[src/rtl/binario_a_bcd_secuencial.sv]
// Sequential binary to BCD converter (shift-and-add-3, one bit per clock).
// Optional clamp to 9999 with o_Desborde flag: define BCD_SATURACION_EN.
module binario_a_bcd_secuencial #(
    parameter int ANCHO = 14
) (
    input  logic             i_Reloj,
    input  logic             i_Reset,
    input  logic [ANCHO-1:0] i_Binario,
    input  logic             i_Inicio,
    output logic [3:0]       o_Datos_0,
    output logic [3:0]       o_Datos_1,
    output logic [3:0]       o_Datos_2,
    output logic [3:0]       o_Datos_3,
    output logic             o_Ocupado,
    output logic             o_Listo
`ifdef BCD_SATURACION_EN
    ,
    output logic             o_Desborde
`endif
);

    typedef enum logic [1:0] {
        REPOSO,
        CONVERSION,
        CARGA
    } estado_t;

    localparam int CW = $clog2(ANCHO);
    localparam logic [CW-1:0] ULTIMA = CW'(ANCHO - 1);

    estado_t          estado_q, estado_d;
    logic [ANCHO-1:0] bin_q, bin_d;
    logic [15:0]      bcd_q, bcd_d;
    logic [CW-1:0]    cnt_q, cnt_d;
    logic [15:0]      datos_q, datos_d;
    logic             ocupado_q, ocupado_d;
    logic             listo_q, listo_d;
    logic [ANCHO-1:0] entrada;
    logic [14:0]      bcd_aj;

`ifdef BCD_SATURACION_EN
    localparam logic [15:0] MAX_BCD = 16'd9999;
    logic satura;
    logic satur_q, satur_d;
    logic desborde_q, desborde_d;

    // Clamp the incoming value to 9999 and remember that it was clamped
    always_comb begin
        satura  = {{(16-ANCHO){1'b0}}, i_Binario} > MAX_BCD;
        entrada = satura ? MAX_BCD[ANCHO-1:0] : i_Binario;
    end
`else
    // Without clamping the raw value is converted (result modulo 10000)
    always_comb begin
        entrada = i_Binario;
    end
`endif

    // Add 3 to every nibble >= 5; the top nibble's carry is dropped anyway
    always_comb begin
        for (int i = 0; i < 3; i++) begin
            bcd_aj[4*i +: 4] = (bcd_q[4*i +: 4] >= 4'd5)
                             ? bcd_q[4*i +: 4] + 4'd3
                             : bcd_q[4*i +: 4];
        end
        bcd_aj[14:12] = (bcd_q[15:12] >= 4'd5)
                      ? bcd_q[14:12] + 3'd3
                      : bcd_q[14:12];
    end

    // Next-state and datapath control for the three-state converter
    always_comb begin
        estado_d  = estado_q;
        bin_d     = bin_q;
        bcd_d     = bcd_q;
        cnt_d     = cnt_q;
        datos_d   = datos_q;
        ocupado_d = ocupado_q;
        listo_d   = 1'b0;
`ifdef BCD_SATURACION_EN
        satur_d    = satur_q;
        desborde_d = desborde_q;
`endif
        unique case (estado_q)
            REPOSO: begin
                if (i_Inicio) begin
                    estado_d  = CONVERSION;
                    bin_d     = entrada;
                    bcd_d     = 16'h0000;
                    cnt_d     = '0;
                    ocupado_d = 1'b1;
`ifdef BCD_SATURACION_EN
                    satur_d = satura;
`endif
                end
            end
            CONVERSION: begin
                bcd_d = {bcd_aj, bin_q[ANCHO-1]};
                bin_d = {bin_q[ANCHO-2:0], 1'b0};
                cnt_d = cnt_q + CW'(1);
                if (cnt_q == ULTIMA) begin
                    estado_d = CARGA;
                end
            end
            CARGA: begin
                datos_d   = bcd_q;
                listo_d   = 1'b1;
                ocupado_d = 1'b0;
                estado_d  = REPOSO;
`ifdef BCD_SATURACION_EN
                desborde_d = satur_q;
`endif
            end
            default: begin
                estado_d  = REPOSO;
                ocupado_d = 1'b0;
            end
        endcase
    end

    // State registers with synchronous reset taking priority
    always_ff @(posedge i_Reloj) begin
        if (i_Reset) begin
            estado_q  <= REPOSO;
            bin_q     <= '0;
            bcd_q     <= 16'h0000;
            cnt_q     <= '0;
            datos_q   <= 16'h0000;
            ocupado_q <= 1'b0;
            listo_q   <= 1'b0;
`ifdef BCD_SATURACION_EN
            satur_q    <= 1'b0;
            desborde_q <= 1'b0;
`endif
        end else begin
            estado_q  <= estado_d;
            bin_q     <= bin_d;
            bcd_q     <= bcd_d;
            cnt_q     <= cnt_d;
            datos_q   <= datos_d;
            ocupado_q <= ocupado_d;
            listo_q   <= listo_d;
`ifdef BCD_SATURACION_EN
            satur_q    <= satur_d;
            desborde_q <= desborde_d;
`endif
        end
    end

    assign o_Datos_0 = datos_q[3:0];
    assign o_Datos_1 = datos_q[7:4];
    assign o_Datos_2 = datos_q[11:8];
    assign o_Datos_3 = datos_q[15:12];
    assign o_Ocupado = ocupado_q;
    assign o_Listo   = listo_q;
`ifdef BCD_SATURACION_EN
    assign o_Desborde = desborde_q;
`endif

endmodule

[config.mk]
export PLATFORM = asap7
export DESIGN_NAME = binario_a_bcd_secuencial
export DESIGN_NICKNAME = d
export VERILOG_FILES = /design/src/rtl/binario_a_bcd_secuencial.sv
export SDC_FILE = /design/constraint.sdc
export NUM_CORES = 1
export LEC_CHECK = 0
export BUFFER_PORTS_ARGS = -buffer_cell BUFx4_ASAP7_75t_R
export CORE_MARGIN = 3
export CORE_UTILIZATION = 35
export CORNER = BC
export CTS_BUF_LIST = BUFx16f_ASAP7_75t_R
export CTS_CLUSTER_SIZE = 30
export DETAILED_ROUTE_END_ITERATION = 10
export GPL_TIMING_DRIVEN = 0
export HOLD_SLACK_MARGIN = 2.0
export MAX_ROUTING_LAYER = M5
export PLACE_DENSITY_LB_ADDON = 0.1
export SYNTH_ARGS = -nofsm -noshare
export SYNTH_HDL_FRONTEND = slang
export SYNTH_SLANG_ARGS = --single-unit
[constraint.sdc]
# times in ps, capacitances in fF
create_clock -name i_Reloj -period 280 [get_ports i_Reloj]
set_input_delay 56 -clock i_Reloj [delete_from_list [all_inputs] [get_ports i_Reloj]]
set_output_delay 56 -clock i_Reloj [all_outputs]
set_load 2 [all_outputs]
[asap7_excerpts/config.mk]
# Excerpt of asap7/config.mk
# The design's config.mk overrides what is set with ?=.
export DONT_USE_CELLS          = *x1p*_ASAP7* *xp*_ASAP7*
export DONT_USE_CELLS          += SDF* ICG*
export IO_PLACER_H             ?= M4
export IO_PLACER_V             ?= M5
export PLACE_DENSITY ?= 0.60
export MIN_ROUTING_LAYER       ?= M2
export MIN_CLK_ROUTING_LAYER   ?= M4
export MAX_ROUTING_LAYER       ?= M7
[asap7_excerpts/tech.lef]
# Excerpt of asap7/lef/asap7_tech_1x_201209.lef
LAYER M2
  TYPE ROUTING ;
  DIRECTION HORIZONTAL ;
  WIDTH 0.018 ;
  PITCH 0.045 0.036 ;
END M2
LAYER M3
  TYPE ROUTING ;
  DIRECTION VERTICAL ;
  PITCH 0.036 ;
  WIDTH 0.018 ;
END M3
LAYER M4
  TYPE ROUTING ;
  DIRECTION HORIZONTAL ;
  PITCH 0.048 ;
  WIDTH 0.024 ;
END M4
LAYER M5
  TYPE ROUTING ;
  DIRECTION VERTICAL ;
  PITCH 0.048 ;
  WIDTH 0.024 ;
END M5
LAYER M6
  TYPE ROUTING ;
  DIRECTION HORIZONTAL ;
  PITCH 0.064 ;
  WIDTH 0.032 ;
END M6
LAYER M7
  TYPE ROUTING ;
  DIRECTION VERTICAL ;
  PITCH 0.064 ;
  WIDTH 0.032 ;
  TYPE ROUTING ;
  DIRECTION VERTICAL ;
END M7
# Excerpt of asap7/lef/asap7sc7p5t_28_R_1x_220121a.lef
SITE asap7sc7p5t
  CLASS CORE ;
  SIZE 0.054 BY 0.270 ;
END asap7sc7p5t
[asap7_excerpts/setRC.tcl]
# Excerpt of asap7/setRC.tcl
# kohm/um and fF/um, for estimates until the routed wires are extracted.
set_layer_rc -layer M2 -resistance 4.62311E-02 -capacitance 1.84542E-01
set_layer_rc -layer M3 -resistance 3.63251E-02 -capacitance 1.53955E-01
set_layer_rc -layer M4 -resistance 2.03083E-02 -capacitance 1.89434E-01
set_layer_rc -layer M5 -resistance 1.93005E-02 -capacitance 1.71593E-01
set_layer_rc -layer M6 -resistance 1.18619E-02 -capacitance 1.76146E-01
set_layer_rc -layer M7 -resistance 1.25311E-02 -capacitance 1.47030E-01
set_wire_rc -signal -resistance 3.23151E-02 -capacitance 1.73323E-01
set_wire_rc -clock -resistance 5.13971E-02 -capacitance 1.44549E-01
[asap7_excerpts/cells.lib]
/* An excerpt, not the whole library; the values are those that the flow read. Cells: for some kinds
   of gate, the type with the most instances after synthesis (run 1). Some cells of the worst setup
   path after layout (run 1) are included. Delay tables are given for some arcs of that path, cut to
   the rows and columns near its slews and loads. Units and nominal conditions, the same in each
   file, are given once. Other cells, attributes and tables are omitted. */
/* asap7/lib/NLDM/asap7sc7p5t_INVBUF_RVT_FF_nldm_220122.lib.gz */
library (asap7sc7p5t_INVBUF_RVT_FF_nldm_211120) {
  delay_model : table_lookup;
  capacitive_load_unit (1,ff);
  leakage_power_unit : "1pW";
  time_unit : "1ps";
  voltage_unit : "1V";
  input_threshold_pct_fall : 50;
  input_threshold_pct_rise : 50;
  nom_temperature : 0;
  nom_voltage : 0.77;
  output_threshold_pct_fall : 50;
  output_threshold_pct_rise : 50;
  slew_lower_threshold_pct_fall : 10;
  slew_lower_threshold_pct_rise : 10;
  slew_upper_threshold_pct_fall : 90;
  slew_upper_threshold_pct_rise : 90;
  operating_conditions (PVT_0P77V_0C) {
    process : 1;
    temperature : 0;
    voltage : 0.77;
  }
  lu_table_template (delay_template_7x7_x1) {
    variable_1 : input_net_transition;
    variable_2 : total_output_net_capacitance;
  }
  cell (BUFx4f_ASAP7_75t_R) {
    area : 0.11664;
    pin (Y) {
      direction : output;
      function : "A";
      max_capacitance : 184.32;
      timing () {
        related_pin : "A";
        timing_sense : positive_unate;
        timing_type : combinational;
        cell_rise (delay_template_7x7_x1) {
          index_1 ("20, 40, 80");
          index_2 ("5.76, 11.52, 23.04");
          values ( \
            "18.815, 22.9114, 30.6994", \
            "22.4149, 26.6022, 34.4183", \
            "27.1057, 31.3138, 39.1636" \
          );
        }
      }
    }
    pin (A) {
      direction : input;
      capacitance : 1.08995;
    }
  }
  cell (INVx1_ASAP7_75t_R) {
    area : 0.04374;
    leakage_power () {
      value : 32.6162;
    }
    pin (Y) {
      direction : output;
      function : "!A";
      max_capacitance : 46.08;
    }
    pin (A) {
      direction : input;
      capacitance : 0.683716;
    }
  }
}
/* asap7/lib/NLDM/asap7sc7p5t_OA_RVT_FF_nldm_211120.lib.gz */
library (asap7sc7p5t_OA_RVT_FF_nldm_211120) {
  lu_table_template (delay_template_7x7_x1) {
    variable_1 : input_net_transition;
    variable_2 : total_output_net_capacitance;
  }
  cell (OA211x2_ASAP7_75t_R) {
    area : 0.11664;
    pin (Y) {
      direction : output;
      function : "(A1 * B * C) + (A2 * B * C)";
      max_capacitance : 92.16;
      timing () {
        related_pin : "A2";
        timing_sense : positive_unate;
        timing_type : combinational;
        cell_rise (delay_template_7x7_x1) {
          index_1 ("20, 40, 80, 160");
          index_2 ("1.44, 2.88, 5.76");
          values ( \
            "22.9453, 25.7867, 30.5321", \
            "27.1119, 30.025, 34.8583", \
            "32.6219, 35.5712, 40.3539", \
            "39.4536, 42.5448, 47.4759" \
          );
        }
      }
    }
    pin (A1) {
      direction : input;
      capacitance : 0.541166;
    }
    pin (A2) {
      direction : input;
      capacitance : 0.570419;
    }
    pin (B) {
      direction : input;
      capacitance : 0.437017;
    }
    pin (C) {
      direction : input;
      capacitance : 0.447261;
    }
  }
}
/* asap7/lib/NLDM/asap7sc7p5t_SIMPLE_RVT_FF_nldm_211120.lib.gz */
library (asap7sc7p5t_SIMPLE_RVT_FF_nldm_250407) {
  lu_table_template (delay_template_7x7) {
    variable_1 : input_net_transition;
    variable_2 : total_output_net_capacitance;
  }
  cell (NAND2x1_ASAP7_75t_R) {
    area : 0.08748;
    cell_leakage_power : 73.0228;
    leakage_power () {
      value : 73.0228;
    }
    pin (Y) {
      direction : output;
      function : "(!A) + (!B)";
      max_capacitance : 46.08;
      timing () {
        related_pin : "A";
        timing_sense : negative_unate;
        timing_type : combinational;
        cell_rise (delay_template_7x7) {
          index_1 ("10, 20, 40");
          index_2 ("5.76, 11.52, 23.04");
          values ( \
            "23.0008, 38.2052, 68.507", \
            "26.4519, 41.6977, 72.0438", \
            "33.49, 48.736, 79.0879" \
          );
        }
      }
    }
    pin (A) {
      direction : input;
      capacitance : 1.07898;
    }
    pin (B) {
      direction : input;
      capacitance : 1.08055;
    }
  }
}
/* asap7/lib/NLDM/asap7sc7p5t_SEQ_RVT_FF_nldm_220123.lib */
library (asap7sc7p5t_SEQ_RVT_FF_nldm_220123) {
  lu_table_template (delay_template_7x7) {
    variable_1 : input_net_transition;
    variable_2 : total_output_net_capacitance;
  }
  cell (DFFHQNx1_ASAP7_75t_R) {
    area : 0.2916;
    leakage_power () {
      value : 150.698;
    }
    pin (QN) {
      direction : output;
      function : "IQN";
      max_capacitance : 46.08;
      timing () {
        related_pin : "CLK";
        timing_sense : non_unate;
        timing_type : rising_edge;
        cell_rise (delay_template_7x7) {
          index_1 ("5, 10, 20");
          index_2 ("0.72, 1.44, 2.88, 5.76");
          values ( \
            "33.7549, 37.0862, 42.5329, 51.6495", \
            "35.3278, 38.6193, 44.0722, 53.2093", \
            "37.8917, 41.225, 46.6707, 55.7888" \
          );
        }
      }
    }
    pin (CLK) {
      direction : input;
      capacitance : 0.52201;
    }
    pin (D) {
      direction : input;
      capacitance : 0.62135;
    }
    ff (IQN,IQNN) {
      clocked_on : "CLK";
      next_state : "!D";
    }
  }
}
### Cells and area after synthesis (run 1), for the excerpt's cell types

Instances and area:

| cell | number | area (um^2) |
|---|---|---|
| DFFHQNx1 | 54 | 15.746 |
| INVx1 | 32 | 1.400 |
| NAND2x1 | 30 | 2.624 |
| OA211x2 | 22 | 2.566 |
| BUFx4f | 2 | 0.233 |
| types not in the excerpt (27) | 127 | 14.653 |
| all cells | 267 | 37.223 |

### Cell delays on the worst setup path of the routed design (run 1)

Loads are pin plus wire capacitance. Wire resistance can move a delay away from a plain table lookup.

| launch | value |
|---|---|
| path type | reg-to-reg |
| launch clock arrival | 32.7 ps |

Arc by arc:

| cell | timing arc | transitions | wire delay to the input (ps) | input transition (ps) | output load (fF) | cell delay (ps) |
|---|---|---|---|---|---|---|
| DFFHQNx1 | CLK to QN | rise to rise | 0.0 | 11.0 | 1.93 | 40.7 |
| BUFx4f | A to Y | rise to rise | 0.1 | 20.5 | 10.87 | 22.2 |
| INVx2 | A to Y | rise to fall | 0.6 | 20.4 | 2.67 | 9.4 |
| BUFx2 | A to Y | fall to fall | 0.2 | 11.8 | 8.65 | 24.7 |
| NAND2x1 | A to Y | fall to rise | 0.7 | 25.8 | 6.90 | 31.0 |
| OA211x2 | A2 to Y | rise to rise | 1.3 | 49.4 | 0.67 | 26.8 |

| at the end point | value |
|---|---|
| data arrival time | 190.6 ps |
| data required time | 303.3 ps |
| slack | 112.7 ps |

==> results.py, run 1 <==
metrics = {
    "status": {
        "status": "complete, no violations",
    },
    "global_route": {
        "grt_pass1_vias": 2285,
        "grt-ovfl-total": 0,
        "busiest_layer": "M2",
        "gr-usage-all-layers_pct": 4.57,
        "grt_pass1_wl_um": 1200,
        "grtUsagem3_pct": 6.37,
        "grt_util_m4_pct": 1.76,
        "grt_max_degree": 16,
        "globalRoutem2Util_pct": 7.98,
    },
    "clock_tree": {
        "clockBufferDepth": 2,
        "h-tree-depth": 2,
        "cts_sinks": 54,
        "cts_buffers": 5,
        "cts.hold.buffers_added": 0,
        "insertion_delay_ps": 33,
        "path_clk_slew_ps": 11,
        "cts_root_buffer": "BUFx16f",
        "cts_tree": "built",
        "cts_resized": 0,
        "cts_setup_buffers": 0,
    },
    "hold_path": {
        "hold_path.class": "in -> reg",
    },
    "synth": {
        "synthCells": 267,
        "ys_async_sr_fraction_pct": 0,
        "synth_seq_area_share_pct": 42.3,
        "ys_ff_latch": 54,
        "syn-mean-instance-area_sq_um": 0.139,
        "syn-num-nets": 284,
        "netlist-cell-type-count": 32,
        "synth_area_sq_um": 37.2,
        "synth_flop_cell": "DFFHQNx1",
        "ys_warn_count": 1,
    },
    "timing": {
        "fmax_mhz": 5980,
        "finalCritPeriodShare_pct": 59.7,
        "finalHoldViolations": 0,
        "holdWs_ps": 36.0,
        "maxSlewViolCount": 0,
        "fin_crit_ps": 167,
        "max-slew-margin-rel_pct": 82.2,
        "setup_ws_ps": 113,
        "setup_viol": 0,
        "fin_tns_setup_ps": 0,
        "worst_pin_slew_ps": 57.0,
        "finClkSkew_ps": 2.76,
        "rsz0062_at_grt": "false",
    },
    "power": {
        "power_density_nw_per_um2": 14700,
        "clockPowerShare_pct": 42.4,
        "p_sw_mw": 0.153,
        "vdd_drop_max_uv": 5530,
        "total_power_mw": 0.654,
        "power_frac_comb_pct": 10.3,
        "internal_power_mw": 0.501,
        "seq_power_share_pct": 47.3,
        "p_leak_nw": 28.6,
        "p_sw_share_pct": 23.4,
    },
    "critical_path": {
        "critPathMaxFanout": 10,
        "required_ps": 303,
        "cp-end-kind": "register",
        "rrSetupSlack_ps": 113,
        "startpoint_type": "register",
        "critPathArrivalTime_ps": 191,
        "critPathKind": "reg -> reg",
    },
    "place": {
        "pre_cts_slack_ps": 101,
        "dp_hpwl_um": 578,
        "port_buffers": 33,
        "gp_congestion": 0.583,
    },
    "floorplan": {
        "std_cell_rows": 37,
        "fp.dieW_um": 16.3,
        "pin_count": 35,
        "die_h_um": 16.3,
        "die_area_sq_um": 266,
        "coreArea_sq_um": 102,
        "initial_core_util_pct": 36.3,
    },
    "route": {
        "drtIter0Drc": 46,
        "firstDrtPassIters": 3,
        "drc_errors": 0,
        "via_per_inst": 6.32,
        "drt_wl_total_um": 765,
        "ant_nets": 0,
        "wl_per_cell_um": 2.01,
        "num_vias": 2408,
    },
    "layout": {
        "antennaDiodeCount": 0,
        "nNetsFinal": 324,
        "area_growth_pct": 19.5,
        "layout-drive-gt1-share_pct": 38.4,
    },
    "job": {
        "maxCapViolCount": 0,
    },
}
-- metrics by stage --
stage / util (%) / instance area (sq um) / std cells
floorplan: - / 37.2 / 267
global placement: 41.7 / 42.7 / 374
detailed placement: 41.7 / 42.7 / 374
CTS: 43.4 / 44.5 / 381
global route: 43.4 / 44.5 / 381
finish: 43.4 / 44.5 / 381
-- worst max-delay path: stages, from the launching register on --
cell      delay [ps]
DFFHQNx1          41
BUFx4f            22
INVx2              9
BUFx2             25
NAND2x1           31
OA211x2           27
-- synthesized netlist by cell type, types with 2 or more instances --
| cell | instances | area share [%] |
|---|---|---|
| INVx2 | 2 | 0.31 |
| OA211x2 | 22 | 6.9 |
| AOI221x1 | 13 | 7.1 |
| DFFHQNx1 | 54 | 42 |
| OA21x2 | 19 | 5.2 |
| INVx1 | 32 | 3.8 |
| AOI21x1 | 2 | 0.63 |
| OAI21x1 | 6 | 1.9 |
| XNOR2x2 | 3 | 1.3 |
| AO21x1 | 20 | 4.7 |
| NOR2x1 | 2 | 0.47 |
| OAI22x1 | 5 | 2.0 |
| AND4x1 | 2 | 0.55 |
| BUFx6f | 3 | 1.2 |
| AND3x1 | 6 | 1.4 |
| AO22x1 | 2 | 0.71 |
| NAND3x1 | 2 | 0.86 |
| BUFx2 | 12 | 2.4 |
| BUFx4f | 2 | 0.63 |
| AO32x1 | 7 | 2.2 |
| BUFx3 | 3 | 0.71 |
| AND2x2 | 3 | 0.71 |
| OA33x2 | 3 | 1.2 |
| NAND2x1 | 30 | 7.1 |
| OR3x1 | 5 | 1.2 |
-- layout make-up --
type,count,area [sq um]
inverter,35,1.66
buffer,21,2.07
multi-input combinational,157,17.7
clock buffer,5,1.60
clock inverter,2,0.131
fill,528,58.0
tap,74,2.16
sequential,54,15.7
timing repair buffer,33,3.37
-- kinds of logic after synthesis --
logic type / count (synthesis) / synth area share, %
buffers and inverters: 56 / 10.0
DFF: 54 / 42.3
xor gates and xnor gates: 3 / 1.29
AOI/OAI and AO/OA: 100 / 32.9
and+or+nand+nor: 54 / 13.5
-- placed cells by master (no fill, tap or decap), drive strengths merged --
master   n
OA33     3
AO22     2
OAI21    6
NOR2     2
OA21    19
OR2      1
NAND3    2
AND3     6
OA211   22
OR3      5
AO33     1
BUF     59
AOI21    2
OR4      1
AO21    20
AO32     7
DFFHQN  54
OAI22    5
AND4     2
NAND2   31
XNOR2    3
AOI221  13
INV     37
AND2     4
-- path summary, 6_finish.rpt --
path / cells after the start / end / start
max: 5 / datos_q[15] / estado_q[1]
min: 2 / bin_q[2] / i_Reset
max reg2reg: 5 / datos_q[15] / estado_q[1]
min reg2reg: 1 / bcd_q[0] / bin_q[13]
-- flip-flops by register name, indices dropped and copies added, names as in the netlist --
| register | flops |
|---|---|
| o_Listo | 1 |
| cnt_q | 4 |
| estado_q | 2 |
| bin_q | 14 |
| o_Ocupado | 1 |
| datos_q | 16 |
| bcd_q | 16 |
-- power groups by stage --
stage / logic (mW) / clock network, mW / registers (mW)
2_1_floorplan: 0.0521 / 0 / 0.317
3_3_place_gp: 0.0677 / 0 / 0.318
3_5_place_dp: 0.0677 / 0 / 0.318
4_1_cts: 0.0679 / 0.280 / 0.310
5_1_grt: 0.0708 / 0.288 / 0.310
6_report: 0.0672 / 0.277 / 0.309
-- layer usage --
metal	wire length, um	share of wire, %
M2	338	44
M3	341	45
M4	58	7.6
M5	26	3.4
M6	0	0
M7	0	0
Note: power is estimated with default switching activity, not from simulation.
==> run 2: changes to the inputs <==
Clock period 280 ps to 150 ps, I/O delays scaled along.
==> run 2 against run 1 <==
Against the previous run: the run now ends with setup timing unresolved; highest routed layer unchanged; sequential cell count unchanged; final cell count grew 3.7%; die area unchanged; sequential power rose by 87%; fmax is 9.4% higher; clock skew down 0.059 ps.
==> results.py, run 2 (synthesis gave the netlist of run 1 again) <==
metrics = {
    "critical_path": {
        "critPathMaxFanout": 8,
        "crit_top_cell": "BUFx6f",
        "critPathKind": "reg -> reg",
        "cp-end-kind": "register",
        "path_cells": "BUFx6f -> INVx8 -> OA21x2 -> BUFx6f -> BUFx6f -> OA21x2 -> AOI221x1",
        "critPathArrivalTime_ps": 173,
        "critPathSlowestCell": "DFFHQNx1",
        "required_ps": 170,
        "startpoint_type": "register",
        "rr_worst_depth": 7,
        "slowest_delay_ps": 38,
    },
    "power": {
        "total_power_mw": 1.25,
        "vdd_drop_max_uv": 10700,
        "p_leak_nw": 30.8,
        "power_density_nw_per_um2": 27000,
    },
    "clock_tree": {
        "insertion_delay_ps": 33,
        "cts_sinks": 54,
        "h-tree-depth": 2,
        "cts_tree": "built",
        "path_clk_slew_ps": 11,
        "cts_root_buffer": "BUFx16f",
        "clockBufferDepth": 2,
        "cts_buffers": 5,
    },
    "timing": {
        "setup_ws_ps": -2.85,
        "setup_viol": 9,
        "maxSlewViolCount": 0,
        "holdWs_ps": 10.8,
        "finalCritPeriodShare_pct": 102,
        "fin_crit_ps": 153,
        "max-slew-margin-rel_pct": 84.4,
        "worst_pin_slew_ps": 49.8,
        "finalHoldViolations": 0,
        "rsz0062_at_grt": "true",
        "fmax_mhz": 6540,
        "finClkSkew_ps": 2.70,
    },
    "layout": {
        "final_common_cell": "DFFHQNx1",
        "antennaDiodeCount": 0,
        "nNetsFinal": 337,
        "top_regs": "bcd_q: 16 flops, datos_q: 16 flops, bin_q: 14 flops",
        "area_growth_pct": 24.4,
        "layout-drive-gt1-share_pct": 42.4,
        "final_cell_mix": "54 x DFFHQNx1, 33 x BUFx4, 31 x INVx1",
        "nFillCells": 513,
    },
    "route": {
        "via_per_inst": 6.37,
        "dr_wl_m4_um": 66,
        "drt-m2-wl_um": 346,
        "drc_errors": 0,
        "ant_nets": 0,
        "wl_m3_um": 342,
        "wl_per_cell_um": 1.98,
        "firstDrtPassIters": 3,
        "drt_wl_total_um": 781,
        "drtIter0Drc": 68,
        "num_vias": 2517,
    },
    "hold_path": {
        "hold_path.class": "in -> reg",
        "min_path_cells": 2,
    },
    "global_route": {
        "grt_pass1_vias": 2376,
        "grt-ovfl-total": 0,
        "grt_max_degree": 17,
        "gr-usage-all-layers_pct": 4.66,
        "grt_pass1_wl_um": 1230,
    },
    "floorplan": {
        "die_area_sq_um": 266,
        "std_cell_rows": 37,
        "coreArea_sq_um": 102,
        "die_h_um": 16.3,
        "fp.dieW_um": 16.3,
        "pin_count": 35,
        "initial_core_util_pct": 36.3,
    },
    "place": {
        "gp_congestion": 0.586,
        "port_buffers": 33,
        "pre_cts_slack_ps": -14.3,
        "dp_hpwl_um": 570,
    },
    "status": {
        "violations": "setup timing",
        "status": "finished with violations",
    },
    "job": {
        "maxCapViolCount": 0,
    },
}
## run 2: worst max-delay path, delay by kind of cell, from the launching register on
family / cells / cell delay, ps
buf+inv: 4 / 55
compound gates: 3 / 43
flops: 1 / 38
## run 2: metal layers
metal / track usage (%) / vias up / part of all wire [%]
M1: - / 1050 / -
M4: 1.75 / 18 / 8.5
M3: 6.57 / 105 / 44
M6: - / 0 / 0
M7: - / - / 0
M5: 1.05 / 0 / 3.3
M2: 8.11 / 1344 / 44
## run 2: final cells by class
cell class | instances | area, sq um | share of cell area, %
Buffer | 20 | 2.13 | 4.60
Clock buffer | 5 | 1.60 | 3.46
Clock inverter | 3 | 0.219 | 0.472
Inverter | 35 | 1.71 | 3.69
Multi-Input combinational cell | 157 | 17.9 | 38.7
Sequential cell | 54 | 15.7 | 34.0
Tap cell | 74 | 2.16 | 4.66
Timing Repair Buffer | 47 | 4.81 | 10.4
## run 2: what timing repair did
| item | CTS | global route |
|---|---|---|
| hold buffers | 0 | 0 |
| pin swaps | 4 | 3 |
| endpoints found under the setup margin | 30 | 30 |
| cloned | 3 | 0 |
| gates resized for setup | 5 | 10 |
| setup buffers | 4 | 7 |
## run 2: stage by stage
step	utilization (%)	cell area, sq um	cells	setup TNS [ps]
after floorplan	-	37.3	267	-0.901
after global placement	41.8	42.8	374	-251
after detailed placement	41.8	42.8	374	-265
after CTS	44.3	45.4	389	-15.3
after global routing	45.2	46.3	395	-60.5
final	45.2	46.3	395	-18.5
## run 2: report_power, final
group          internal [mW]  total [mW]  switching (mW)
clock                  0.313       0.528           0.214
sequential             0.565       0.578          0.0125
combinational         0.0728       0.142          0.0694
## run 2: worst paths after layout
kind / from / end / slack (ps)
worst min-delay path: i_Reset / bin_q[2] / 11
worst max-delay path: estado_q[0] / bin_q[13] / -3
worst min register to register: bin_q[13] / bcd_q[0] / 38
worst max register to register: estado_q[0] / bin_q[13] / -3
==> run 3: changes to the inputs <==
Settings changed: CORE_ASPECT_RATIO set to 1.1.
==> run 3 against run 2 <==
Against the previous run: the run now ends clean; cell area is 1.1% lower; critical path depth is 1 lower; combinational power is 5% lower; count of clock-buffer cells in the layout stayed put; final cell count is 0.51% lower; sequential share of layout area is 0.37 points higher; sequential power hardly changed; wire length is 1.8% lower.
==> results.py, run 3 (synthesis gave the netlist of run 1 again) <==
metrics = {
    "layout": {
        "antennaDiodeCount": 0,
        "final_common_cell": "DFFHQNx1",
        "register_area_sq_um": 15.7,
        "nFillCells": 537,
        "nNetsFinal": 331,
        "layout-drive-gt1-share_pct": 40.3,
        "area_growth_pct": 23.0,
        "multi_input_area_sq_um": 18.0,
        "stdcell_area_sq_um": 45.8,
        "top_regs": "bcd_q: 16 flops, datos_q: 16 flops, bin_q: 14 flops",
        "utilization_pct": 44.5,
        "final_cell_mix": "54 x DFFHQNx1, 34 x INVx1, 33 x BUFx4",
    },
    "place": {
        "dp_hpwl_um": 574,
        "gp_congestion": 0.562,
        "port_buffers": 33,
        "place_area_sq_um": 43.0,
    },
    "clock_tree": {
        "h-tree-depth": 2,
        "clockBufferDepth": 2,
        "cts_buffers": 5,
        "cts_root_buffer": "BUFx16f",
        "path_clk_slew_ps": 10,
        "cts_sinks": 54,
        "cts_tree": "built",
        "insertion_delay_ps": 34,
    },
    "timing": {
        "setup_viol": 0,
        "finClkSkew_ps": 2.82,
        "rsz0062_at_grt": "true",
        "worst_pin_slew_ps": 51.5,
        "max-slew-margin-rel_pct": 83.9,
        "finalHoldViolations": 0,
        "maxSlewViolCount": 0,
        "finalCritPeriodShare_pct": 99.4,
        "fin_crit_ps": 149,
        "fin_tns_setup_ps": 0,
        "fmax_mhz": 6710,
    },
    "power": {
        "vdd_drop_max_uv": 9030,
        "power_density_nw_per_um2": 26900,
        "p_leak_nw": 30.2,
    },
    "route": {
        "wl_m3_um": 363,
        "drtIter0Drc": 38,
        "drc_errors": 0,
        "num_vias": 2512,
        "ant_nets": 0,
        "drt-m2-wl_um": 306,
        "drt_wl_total_um": 767,
        "via_per_inst": 6.39,
        "firstDrtPassIters": 4,
        "wl_per_cell_um": 1.95,
        "dr_wl_m4_um": 70,
    },
    "floorplan": {
        "pin_count": 35,
        "coreArea_sq_um": 103,
        "die_h_um": 16.8,
        "initial_core_util_pct": 36.2,
        "fp.dieW_um": 15.8,
        "std_cell_rows": 39,
        "die_area_sq_um": 266,
    },
    "critical_path": {
        "critPathKind": "reg -> reg",
        "required_ps": 174,
        "critPathMaxFanout": 8,
        "startpoint_type": "register",
        "cp-end-kind": "register",
        "rr_worst_depth": 6,
        "critPathArrivalTime_ps": 173,
    },
    "global_route": {
        "grt_pass1_wl_um": 1210,
        "gr-usage-all-layers_pct": 4.61,
        "grt-ovfl-total": 0,
        "grt_pass1_vias": 2382,
        "grt_max_degree": 16,
    },
    "job": {
        "maxCapViolCount": 0,
    },
    "hold_path": {
        "hold_path.class": "in -> reg",
        "min_path_cells": 2,
    },
    "status": {
        "status": "complete, no violations",
    },
}
run 3: where the power goes:
| part | internal (mW) | switching (mW) | leakage, nW | total [mW] |
|---|---|---|---|---|
| Sequential | 0.566 | 0.0124 | 8.83 | 0.578 |
| Combinational | 0.0681 | 0.0671 | 19.6 | 0.135 |
| Clock | 0.310 | 0.208 | 1.71 | 0.519 |
run 3: area by class of cell:
cell class                 instances  area share [%]
buffer                            19            4.27
clock inverter                     3           0.350
sequential                        54            34.4
inverter                          35            3.69
tap                               78            4.97
clock buffer                       5            3.50
timing repair buffer              42            9.58
multi-input combinational        157            39.3
run 3: critical path, stage by stage (launching register included):
cell,delay (ps)
DFFHQNx1,41
BUFx6f,19
INVx4,6
OR3x1,22
BUFx6f,16
OA33x2,25
INVx1,7
run 3: layer usage:
layer,global-route usage [%],vias up,part of all wire (%)
M7,-,-,0
M6,-,0,0
M5,1.04,0,3.4
M4,1.77,24,9.1
M3,6.93,92,47
M2,7.50,1358,40
M1,-,1038,-
run 3: through the flow:
step | std cells | setup WS (ps) | hold slack [ps] | power (mW)
6_report | 393 | 0.911 | 11.1 | 1.23
5_1_grt | 393 | -2.03 | 10.7 | 1.26
4_1_cts | 392 | 0.299 | 8.95 | 1.24
3_5_place_dp | 378 | -12.1 | 37.3 | 0.720
3_3_place_gp | 378 | -13.3 | 37.1 | 0.720
2_1_floorplan | 267 | -0.901 | 35.7 | 0.690
run 3: path summary, 6_finish.rpt:
check / start / endpoint / slack [ps]
hold reg to reg: bin_q[13] / bcd_q[0] / 37
setup / recovery: estado_q[1] / bcd_q[9] / 0.9
hold / removal: i_Reset / bin_q[2] / 11
setup reg to reg: estado_q[1] / bcd_q[9] / 0.9
run 3: timing repair:
item                                    4_1_cts  5_1_grt
setup buffers                                 7        2
hold endpoints to repair                      0        0
pin swaps                                     0        4
resized for setup                             2        7
hold buffers                                  0        0
endpoints found under the setup margin       24       25
cloned                                        0        0
